==> config.mk <==
export PLATFORM = ihp-sg13g2
export DESIGN_NAME = adc_sample_packer
export DESIGN_NICKNAME = d
export VERILOG_FILES = /design/src/rtl/adc_sample_packer.sv
export SDC_FILE = /design/constraint.sdc
export NUM_CORES = 1
export LEC_CHECK = 0
export BUFFER_PORTS_ARGS = -buffer_cell sg13g2_buf_2
export CAP_MARGIN = 20
export CORE_UTILIZATION = 31
export DETAILED_ROUTE_END_ITERATION = 16
export PLACE_DENSITY = 0.58
export SYNTH_ARGS = -nofsm -noshare
export SYNTH_HDL_FRONTEND = slang
export SYNTH_SLANG_ARGS = --single-unit
==> constraint.sdc <==
create_clock -name clk_adc -period 2.2 [get_ports clk_adc]
set_input_delay 0.33 -clock clk_adc [delete_from_list [all_inputs] [get_ports clk_adc]]
set_output_delay 0.33 -clock clk_adc [all_outputs]
set_load 0.1 [all_outputs]
==> src/rtl/adc_sample_packer.sv <==
// ADC capture stage: arm/trigger gating, integer decimation, and packing of
// sample pairs into 24-bit words through a two-entry output buffer.
module adc_sample_packer #(
  parameter int pCOUNT_WIDTH = 20,
  parameter int pDECIM_WIDTH = 16
) (
  input  logic                    clk_adc,
  input  logic                    reset_n,
  input  logic [11:0]             adc_data,
  input  logic                    arm,
  input  logic                    trigger,
  input  logic [pDECIM_WIDTH-1:0] decimate,
  input  logic [pCOUNT_WIDTH-1:0] num_samples,
  output logic [23:0]             out_data,
  output logic                    out_last,
  output logic                    out_valid,
  input  logic                    out_ready,
  output logic                    capturing,
  output logic                    done,
  output logic                    overflow,
  output logic [pCOUNT_WIDTH-1:0] sample_count
);
  typedef enum logic [1:0] {IDLE = 2'd0, ARMED = 2'd1, CAPTURE = 2'd2, DONE = 2'd3} state_e;

  localparam logic [pCOUNT_WIDTH-1:0] CNT_ZERO = {pCOUNT_WIDTH{1'b0}};
  localparam logic [pCOUNT_WIDTH-1:0] CNT_ONE  = {{(pCOUNT_WIDTH-1){1'b0}}, 1'b1};
  localparam logic [pCOUNT_WIDTH-1:0] CNT_MAX  = {pCOUNT_WIDTH{1'b1}};
  localparam logic [pDECIM_WIDTH-1:0] DEC_ZERO = {pDECIM_WIDTH{1'b0}};
  localparam logic [pDECIM_WIDTH-1:0] DEC_ONE  = {{(pDECIM_WIDTH-1){1'b0}}, 1'b1};

  state_e                  state_q, state_d;
  logic                    arm_q, arm_d;
  logic [pDECIM_WIDTH-1:0] decim_q, decim_d, decim_cnt_q, decim_cnt_d;
  logic [pCOUNT_WIDTH-1:0] num_q, num_d, count_q, count_d;
  logic [11:0]             hold_q, hold_d;
  logic                    have_a_q, have_a_d;
  logic                    overflow_q, overflow_d;
  logic [23:0]             e0_data_q, e0_data_d, e1_data_q, e1_data_d;
  logic                    e0_last_q, e0_last_d, e1_last_q, e1_last_d;
  logic [1:0]              fill_q, fill_d;
  logic                    valid_q, valid_d, capturing_q, capturing_d, done_q, done_d;
  logic                    push_s, push_last_s, pop_s, final_s, clr_ovf_s;
  logic [23:0]             push_data_s;

  // Capture state machine: sampling, decimation and pair packing
  always_comb begin
    state_d     = state_q;
    arm_d       = arm;
    decim_d     = decim_q;
    num_d       = num_q;
    decim_cnt_d = decim_cnt_q;
    count_d     = count_q;
    hold_d      = hold_q;
    have_a_d    = have_a_q;
    clr_ovf_s   = 1'b0;
    push_s      = 1'b0;
    push_last_s = 1'b0;
    push_data_s = 24'h000000;
    final_s     = 1'b0;
    case (state_q)
      IDLE: begin
        if (arm && !arm_q) begin
          state_d     = ARMED;
          clr_ovf_s   = 1'b1;
          count_d     = CNT_ZERO;
          decim_cnt_d = DEC_ZERO;
          hold_d      = 12'h000;
          have_a_d    = 1'b0;
        end else begin
          state_d = IDLE;
        end
      end
      ARMED: begin
        if (!arm) begin
          state_d  = IDLE;
          have_a_d = 1'b0;
        end else if (trigger) begin
          decim_d = decimate;
          num_d   = num_samples;
          if (num_samples == CNT_ZERO) begin
            state_d = DONE;
          end else begin
            count_d     = CNT_ONE;
            decim_cnt_d = (decimate == DEC_ZERO) ? DEC_ZERO : DEC_ONE;
            if (num_samples == CNT_ONE) begin
              push_s      = 1'b1;
              push_data_s = {adc_data, 12'h000};
              push_last_s = 1'b1;
              have_a_d    = 1'b0;
              state_d     = DONE;
            end else begin
              hold_d   = adc_data;
              have_a_d = 1'b1;
              state_d  = CAPTURE;
            end
          end
        end else begin
          state_d = ARMED;
        end
      end
      CAPTURE: begin
        if (!arm) begin
          state_d  = IDLE;
          have_a_d = 1'b0;
        end else begin
          decim_cnt_d = (decim_cnt_q == decim_q) ? DEC_ZERO : decim_cnt_q + DEC_ONE;
          if (decim_cnt_q == DEC_ZERO) begin
            // count_q still holds the index of the sample being taken
            final_s = (count_q == num_q - CNT_ONE);
            count_d = (count_q == CNT_MAX) ? CNT_MAX : count_q + CNT_ONE;
            if (have_a_q) begin
              push_s      = 1'b1;
              push_data_s = {hold_q, adc_data};
              push_last_s = final_s;
              have_a_d    = 1'b0;
            end else if (final_s) begin
              push_s      = 1'b1;
              push_data_s = {adc_data, 12'h000};
              push_last_s = 1'b1;
            end else begin
              hold_d   = adc_data;
              have_a_d = 1'b1;
            end
            state_d = final_s ? DONE : CAPTURE;
          end else begin
            state_d = CAPTURE;
          end
        end
      end
      DONE: begin
        if (!arm) begin
          state_d = IDLE;
        end else begin
          state_d = DONE;
        end
      end
      default: state_d = IDLE;
    endcase
  end

  // Two-entry output buffer; entry 0 is the word presented downstream
  always_comb begin
    pop_s      = valid_q & out_ready;
    e0_data_d  = e0_data_q;
    e0_last_d  = e0_last_q;
    e1_data_d  = e1_data_q;
    e1_last_d  = e1_last_q;
    fill_d     = fill_q;
    overflow_d = clr_ovf_s ? 1'b0 : overflow_q;
    case (fill_q)
      2'd0: begin
        if (push_s) begin
          e0_data_d = push_data_s;
          e0_last_d = push_last_s;
          fill_d    = 2'd1;
        end else begin
          fill_d = 2'd0;
        end
      end
      2'd1: begin
        if (push_s && pop_s) begin
          e0_data_d = push_data_s;
          e0_last_d = push_last_s;
        end else if (push_s) begin
          e1_data_d = push_data_s;
          e1_last_d = push_last_s;
          fill_d    = 2'd2;
        end else if (pop_s) begin
          fill_d = 2'd0;
        end else begin
          fill_d = 2'd1;
        end
      end
      2'd2: begin
        if (pop_s) begin
          e0_data_d = e1_data_q;
          e0_last_d = e1_last_q;
          if (push_s) begin
            e1_data_d = push_data_s;
            e1_last_d = push_last_s;
          end else begin
            fill_d = 2'd1;
          end
        end else if (push_s) begin
          overflow_d = 1'b1;
        end else begin
          fill_d = 2'd2;
        end
      end
      default: fill_d = 2'd0;
    endcase
    valid_d     = (fill_d != 2'd0);
    capturing_d = (state_d == CAPTURE);
    done_d      = (state_d == DONE) && (fill_d == 2'd0);
  end

  // State and output registers
  always_ff @(posedge clk_adc or negedge reset_n) begin
    if (!reset_n) begin
      state_q     <= IDLE;
      arm_q       <= 1'b0;
      decim_q     <= DEC_ZERO;
      num_q       <= CNT_ZERO;
      decim_cnt_q <= DEC_ZERO;
      count_q     <= CNT_ZERO;
      hold_q      <= 12'h000;
      have_a_q    <= 1'b0;
      overflow_q  <= 1'b0;
      e0_data_q   <= 24'h000000;
      e0_last_q   <= 1'b0;
      e1_data_q   <= 24'h000000;
      e1_last_q   <= 1'b0;
      fill_q      <= 2'd0;
      valid_q     <= 1'b0;
      capturing_q <= 1'b0;
      done_q      <= 1'b0;
    end else begin
      state_q     <= state_d;
      arm_q       <= arm_d;
      decim_q     <= decim_d;
      num_q       <= num_d;
      decim_cnt_q <= decim_cnt_d;
      count_q     <= count_d;
      hold_q      <= hold_d;
      have_a_q    <= have_a_d;
      overflow_q  <= overflow_d;
      e0_data_q   <= e0_data_d;
      e0_last_q   <= e0_last_d;
      e1_data_q   <= e1_data_d;
      e1_last_q   <= e1_last_d;
      fill_q      <= fill_d;
      valid_q     <= valid_d;
      capturing_q <= capturing_d;
      done_q      <= done_d;
    end
  end

  assign out_data     = e0_data_q;
  assign out_last     = e0_last_q;
  assign out_valid    = valid_q;
  assign capturing    = capturing_q;
  assign done         = done_q;
  assign overflow     = overflow_q;
  assign sample_count = count_q;
endmodule

==> results of run 1 <==
-- through the flow --
step	instances	setup TNS (ns)	utilization	cell area (um^2)	hold WS (ns)
finish	1087	0	0.381	17200	0.0866
global placement	1008	-0.592	0.341	15400	0.273
CTS	1074	0	0.376	17000	0.0566
detailed placement	1008	-0.318	0.341	15400	0.276
global route	1087	-2.25	0.381	17200	0.0532
floorplan	875	0	-	14300	0.263
-- registers in the layout (all words and copies together), names as in the netlist, 2 cells and up --
name and count:
out_data 24, state_q 2, decim_cnt_q 16, fill_q 2, hold_q 12, num_q 20
sample_count 20, decim_q 16, e1_data_q 24
-- logic make-up after synthesis --
logic type,synth area share
AND/OR/NAND/NOR,0.185
AO/OA/AOI/OAI,0.173
flip-flops,0.494
buffers and inverters,0.0663
multiplexers,0.0496
XOR/XNOR,0.0325
-- final cells by class --
type | instances | share of cell area
Clock inverter | 16 | 0.00505
Sequential cell | 144 | 0.409
Clock buffer | 49 | 0.0872
Multi-Input combinational cell | 606 | 0.367
Inverter | 44 | 0.0139
Timing Repair Buffer | 228 | 0.117
-- worst paths after layout --
path                        startpoint            end  slack [ns]  depth (start not counted)
max                           num_q[4]   out_data[19]        0.14                         12
min                                arm          arm_q        0.09                          1
max reg2reg                   num_q[4]   out_data[19]        0.14                         12
min reg2reg                out_data[0]    out_data[0]        0.28                          2
max in group asynchronous      reset_n  e1_data_q[18]        1.31                          4
min in group asynchronous      reset_n     decim_q[7]        0.20                          1
-- worst register-to-register path: cells and delay by family (launching register included) --
family / cells / stage delay, ns
buf+inv: 3 / 0.40
xor+xnor: 1 / 0.15
flops: 1 / 0.24
compound gates: 3 / 0.38
simple gates: 5 / 0.77
-- timing repair --
action / in CTS / in global routing
setup endpoints to repair: 28 / 63
setup buffers: 1 / 13
pin swaps: 1 / 15
gates resized for setup: 2 / 29
-- where the power goes --
| part | switching, uW | internal (uW) | total, uW |
|---|---|---|---|
| logic | 651 | 458 | 1110 |
| registers | 218 | 4030 | 4250 |
| clock network | 958 | 2180 | 3140 |
| total | 1830 | 6670 | 8500 |
-- layer usage --
| metal | vias to the layer above | share of wire | GRT usage |
|---|---|---|---|
| Metal5 | - | 0 | 0 |
| Metal1 | 3586 | - | - |
| Metal3 | 107 | 0.46 | 0.112 |
| Metal2 | 3263 | 0.52 | 0.162 |
| Metal4 | 0 | 0.017 | 0 |
-- layout by cell type, fill, tap and decap left out, drive strengths merged, types with 22 or more instances in the layout --
cell type / n
a21o: 30
a21oi: 41
a221oi: 29
a22oi: 35
and2: 25
buf: 277
dfrbpq: 144
inv: 60
mux2: 39
nand2: 92
nor2: 63
nor4: 26
o21ai: 101
xor2: 22
==> qor.yml, run 1 <==
floorplanning:
  die_h_um: 250
  coreArea_um2: 45300
  die_w_um: 250
  tap_cells: 0
  initial_core_util: 0.315
  dieArea_um2: 62300
  io_pins: 102
  floorplan.rows: 56
sta:
  fmax_mhz: 486
  maxSlewHeadroom: 0.846
  timing.final.ws_setup_ns: 0.144
  drv_fanout: 1
  setup_viol: 0
  period_share: 0.934
  finalHoldViolations: 0
  min_period_ns: 2.06
  slew_violations: 0
  tightest_slew_ns: 0.387
  skew_ns: 0.0251
  rsz0062_at_grt: "yes"
setup_path:
  crit_type: "reg2reg"
  worst_setup_path_start_kind: "flip-flop"
  crit_path_end_kind: "flip-flop"
  max_stage_delay_ns: 0.24
  path_cells: "nor4_2 -> nand4_1 -> xnor2_1 -> a221oi_1 -> nand4_1 -> buf_2 -> buf_8 -> nor4_2 -> buf_2 -> nand2_2 -> a221oi_1 -> a21o_1"
  slowest_stage: "dfrbpq_1"
  worst-path-buf-inv: 3
  crit_arrival_ns: 2.31
  required_ns: 2.46
  path_delay_family: "simple AND/OR/NAND/NOR gates"
  crit_fanout: 7
synthesis:
  ys.warnings.count: 1
  syn_inst: 875
  synth_most_common_cell: "dfrbpq_1"
  ys_types: 30
  synth_common_cells: "dfrbpq_1, o21ai_1, nand2_1"
  synth.avg_cell_area_um2: 16.3
  synth_area_um2: 14300
  dominantRegCellSynth: "dfrbpq_1"
  syn-num-nets: 928
  yosysTopAreaCellShare: 0.494
  ys_ff_latch: 144
  yosysSeqAreaShare: 0.494
  synth_area_leader_cell: "dfrbpq_1"
  yosys-top-cells-area: "dfrbpq_1, o21ai_1, mux2_1, nand2_1, buf_1"
routing:
  drc: 0
  wl_metal3_um: 14400
  dr_wl_metal4_um: 544
  wire_per_inst_um: 28.9
  vias: 6956
  routed_wirelength_um: 31400
  ant_nets: 0
  via_per_inst: 6.40
  drt-metal2-wl_um: 16400
  dr.pass1.iters: 4
  first_iter_violations: 462
cells_and_area:
  area_growth_pct: 20.8
  multi_input_area_um2: 6330
  seqCellArea_um2: 7060
  nets: 1126
  diodes: 0
  fillCellCount: 2868
  layout-drive-gt1-share: 0.183
min_path:
  hold_class: "in2reg"
clocking:
  clk_pin_slew_ns: 0.03
  cts_made_buffers: 49
  h-tree-depth: 5
  clk_latency_ns: 0.38
  cts_tree: "done"
  cts.sinks: 144
  ctsLongestPathBuffers: 3
  cts_root_buf: "buf_8"
  hold_buffers: 0
place:
  dp_slack_ns: -0.0623
  port_buffers: 101
  gp_congestion: 0.462
  dp_hpwl_um: 24300
global_route:
  antenna_found_initial: 0
  grt_pass1_wl_um: 49000
  grt_pass1_vias: 7257
  grt_overflow_total: 0
  grt_usage: 0.0672
  grt_max_degree: 17
power:
  ir_drop_uv: 4740
  leakage_uw: 1.85
  power.total_uw: 8500
  power_density_nw_per_um2: 493
run:
  cap_viol_max_count: 0
status:
  outcome: "complete, but fails checks"
  violations: "fanout limit"
Power figures use the tool's default switching activity.
==> inputs of run 2 (changes only) <==
--- a/config.mk
+++ b/config.mk
@@ -9,7 +9,7 @@
 export CAP_MARGIN = 20
 export CORE_UTILIZATION = 31
 export DETAILED_ROUTE_END_ITERATION = 16
-export PLACE_DENSITY = 0.58
+export PLACE_DENSITY = 0.6
 export SYNTH_ARGS = -nofsm -noshare
 export SYNTH_HDL_FRONTEND = slang
 export SYNTH_SLANG_ARGS = --single-unit
==> constraint.sdc (replaced) <==
create_clock -name clk_adc -period 1.7 [get_ports clk_adc]
set_input_delay 0.255 -clock clk_adc [delete_from_list [all_inputs] [get_ports clk_adc]]
set_output_delay 0.255 -clock clk_adc [all_outputs]
set_load 0.1 [all_outputs]
==> qor.yml, run 2 (synthesized netlist as in run 1, its figures left out) <==
sta:
  drv_fanout: 1
  fmax_mhz: 480
  period_share: 1.22
  skew_ns: 0.0125
  tightest_slew_ns: 0.349
  setup_viol: 70
  rsz0062_at_grt: "yes"
  finalHoldViolations: 0
  slew_violations: 0
  min_period_ns: 2.08
  maxSlewHeadroom: 0.861
  final.setup.tns_ns: -21.38
  timing.final.ws_setup_ns: -0.382
min_path:
  hold_depth: 2
  hold_class: "in2reg"
power:
  combPwrFrac: 0.156
  switchingPower_uw: 2510
  p_int_uw: 8800
  power_density_nw_per_um2: 604
  ir_drop_uv: 8350
  share_clk_of_total_power: 0.363
  seq_power_share: 0.481
  power.total_uw: 11300
  leakage_uw: 1.78
  switching_share: 0.222
place:
  port_buffers: 101
  dp_hpwl_um: 25500
  gp_congestion: 0.485
routing:
  via_per_inst: 6.14
  dr.pass1.iters: 5
  highest_layer: "Metal5"
  ant_nets: 0
  dr_wl_metal4_um: 878
  drc: 0
  drt-metal2-wl_um: 17000
  wl_metal3_um: 15400
  vias: 7481
  wire_per_inst_um: 27.3
  routed_wirelength_um: 33200
  first_iter_violations: 415
setup_path:
  ff2ff_path_depth: 13
  path_delay_family: "simple AND/OR/NAND/NOR gates"
  worst-path-buf-inv: 4
  cp-endpoint: "out_data[21]"
  crit_cells: 13
  crit_top_cell: "buf_2"
  required_ns: 1.95
  crit_fanout: 7
  rrSetupSlack_ns: -0.38
  slowest_stage: "o21ai_1"
  path_cells: "nor4_2 -> buf_2 -> nand4_1 -> buf_2 -> or4_1 -> nand4_1 -> nand3_1 -> o21ai_1 -> a221oi_1 -> buf_4 -> buf_2 -> a221oi_1 -> a21o_1"
  crit_arrival_ns: 2.33
  crit_path_end_kind: "flip-flop"
  regToRegStartpoint: "num_q[0]"
  worstSetupStartpoint: "num_q[0]"
  rr_endpoint: "out_data[21]"
  worst_setup_path_start_kind: "flip-flop"
  crit_type: "reg2reg"
  max_stage_delay_ns: 0.21
cells_and_area:
  layout_commonest_cell: "buf_1"
  layout_common_cells: "buf_1, buf_2, dfrbpq_1"
  layout-drive-gt1-share: 0.226
  area_growth_pct: 31.2
  nets: 1257
  diodes: 0
clocking:
  cts_root_buf: "buf_8"
  h-tree-depth: 5
  clk_latency_ns: 0.37
  cts_tree: "done"
  hold_buffers: 0
  clk_pin_slew_ns: 0.03
  cts_made_buffers: 49
  ctsLongestPathBuffers: 3
  cts.sinks: 144
global_route:
  grt_usage: 0.0710
  grt_max_degree: 17
  grt_pass1_vias: 7762
  antenna_found_initial: 0
  grt_pass1_wl_um: 51800
  grt_overflow_total: 0
floorplanning:
  die_w_um: 250
  tap_cells: 0
  die_h_um: 250
  dieArea_um2: 62300
  coreArea_um2: 45300
  initial_core_util: 0.315
  floorplan.rows: 56
  io_pins: 102
status:
  outcome: "complete, but fails checks"
  violations: "fanout limit, setup timing"
run:
  cap_viol_max_count: 0
[run 2: stage by stage]
stage               instance area (um^2)  hold slack, ns  std cells  setup slack [ns]  utilization
floorplan                          14500           0.262        875            -0.241            -
global placement                   16600           0.274       1137            -0.310        0.367
detailed placement                 16600           0.275       1137            -0.351        0.367
CTS                                18500          0.0459       1213            -0.341        0.407
global route                       18700          0.0449       1218            -0.510        0.413
finish                             18700          0.0844       1218            -0.382        0.413
[run 2: power groups by stage]
stage / registers, uW / logic, uW / clock network (uW)
final: 5440 / 1770 / 4110
after global routing: 5480 / 1930 / 4330
after CTS: 5440 / 1720 / 4150
after detailed placement: 5470 / 1660 / 0
after global placement: 5460 / 1640 / 0
after floorplan: 5680 / 892 / 0
[run 2: timing repair]
action                     4_1_cts  5_1_grt
pin swaps                       26       21
setup endpoints to repair       74       84
setup buffers                   13       11
resized for setup               26       39
cloned                           0        0
[run 2: how the worst min path moves through the flow]
stage                  startpoint       endpoint
finish               decimate[13]    decim_q[13]
global route          decimate[8]     decim_q[8]
CTS                   decimate[9]     decim_q[9]
detailed placement   out_data[10]   out_data[10]
global placement    e1_data_q[23]  e1_data_q[23]
floorplan           e1_data_q[22]  e1_data_q[22]
[run 2: area by class of cell]
type                       count  area [um^2]
multi-input combinational    606         6430
fill                        2798        26600
clock buffer                  49         1500
sequential                   144         7080
inverter                      44          240
timing repair buffer         359         3390
clock inverter                16         87.1
[run 2: routing by layer]
layer / track usage / vias to the layer above
Metal1: - / 3856
Metal5: 0 / -
Metal3: 0.117 / 166
Metal2: 0.170 / 3455
Metal4: 0.00147 / 4
[run 2: worst register-to-register path: cells and delay by family (launching register included)]
| family | cells | stage delay (ns) |
|---|---|---|
| flip-flops | 1 | 0.19 |
| buffers and inverters | 4 | 0.50 |
| AO/OA/AOI/OAI | 4 | 0.57 |
| AND/OR/NAND/NOR | 5 | 0.70 |
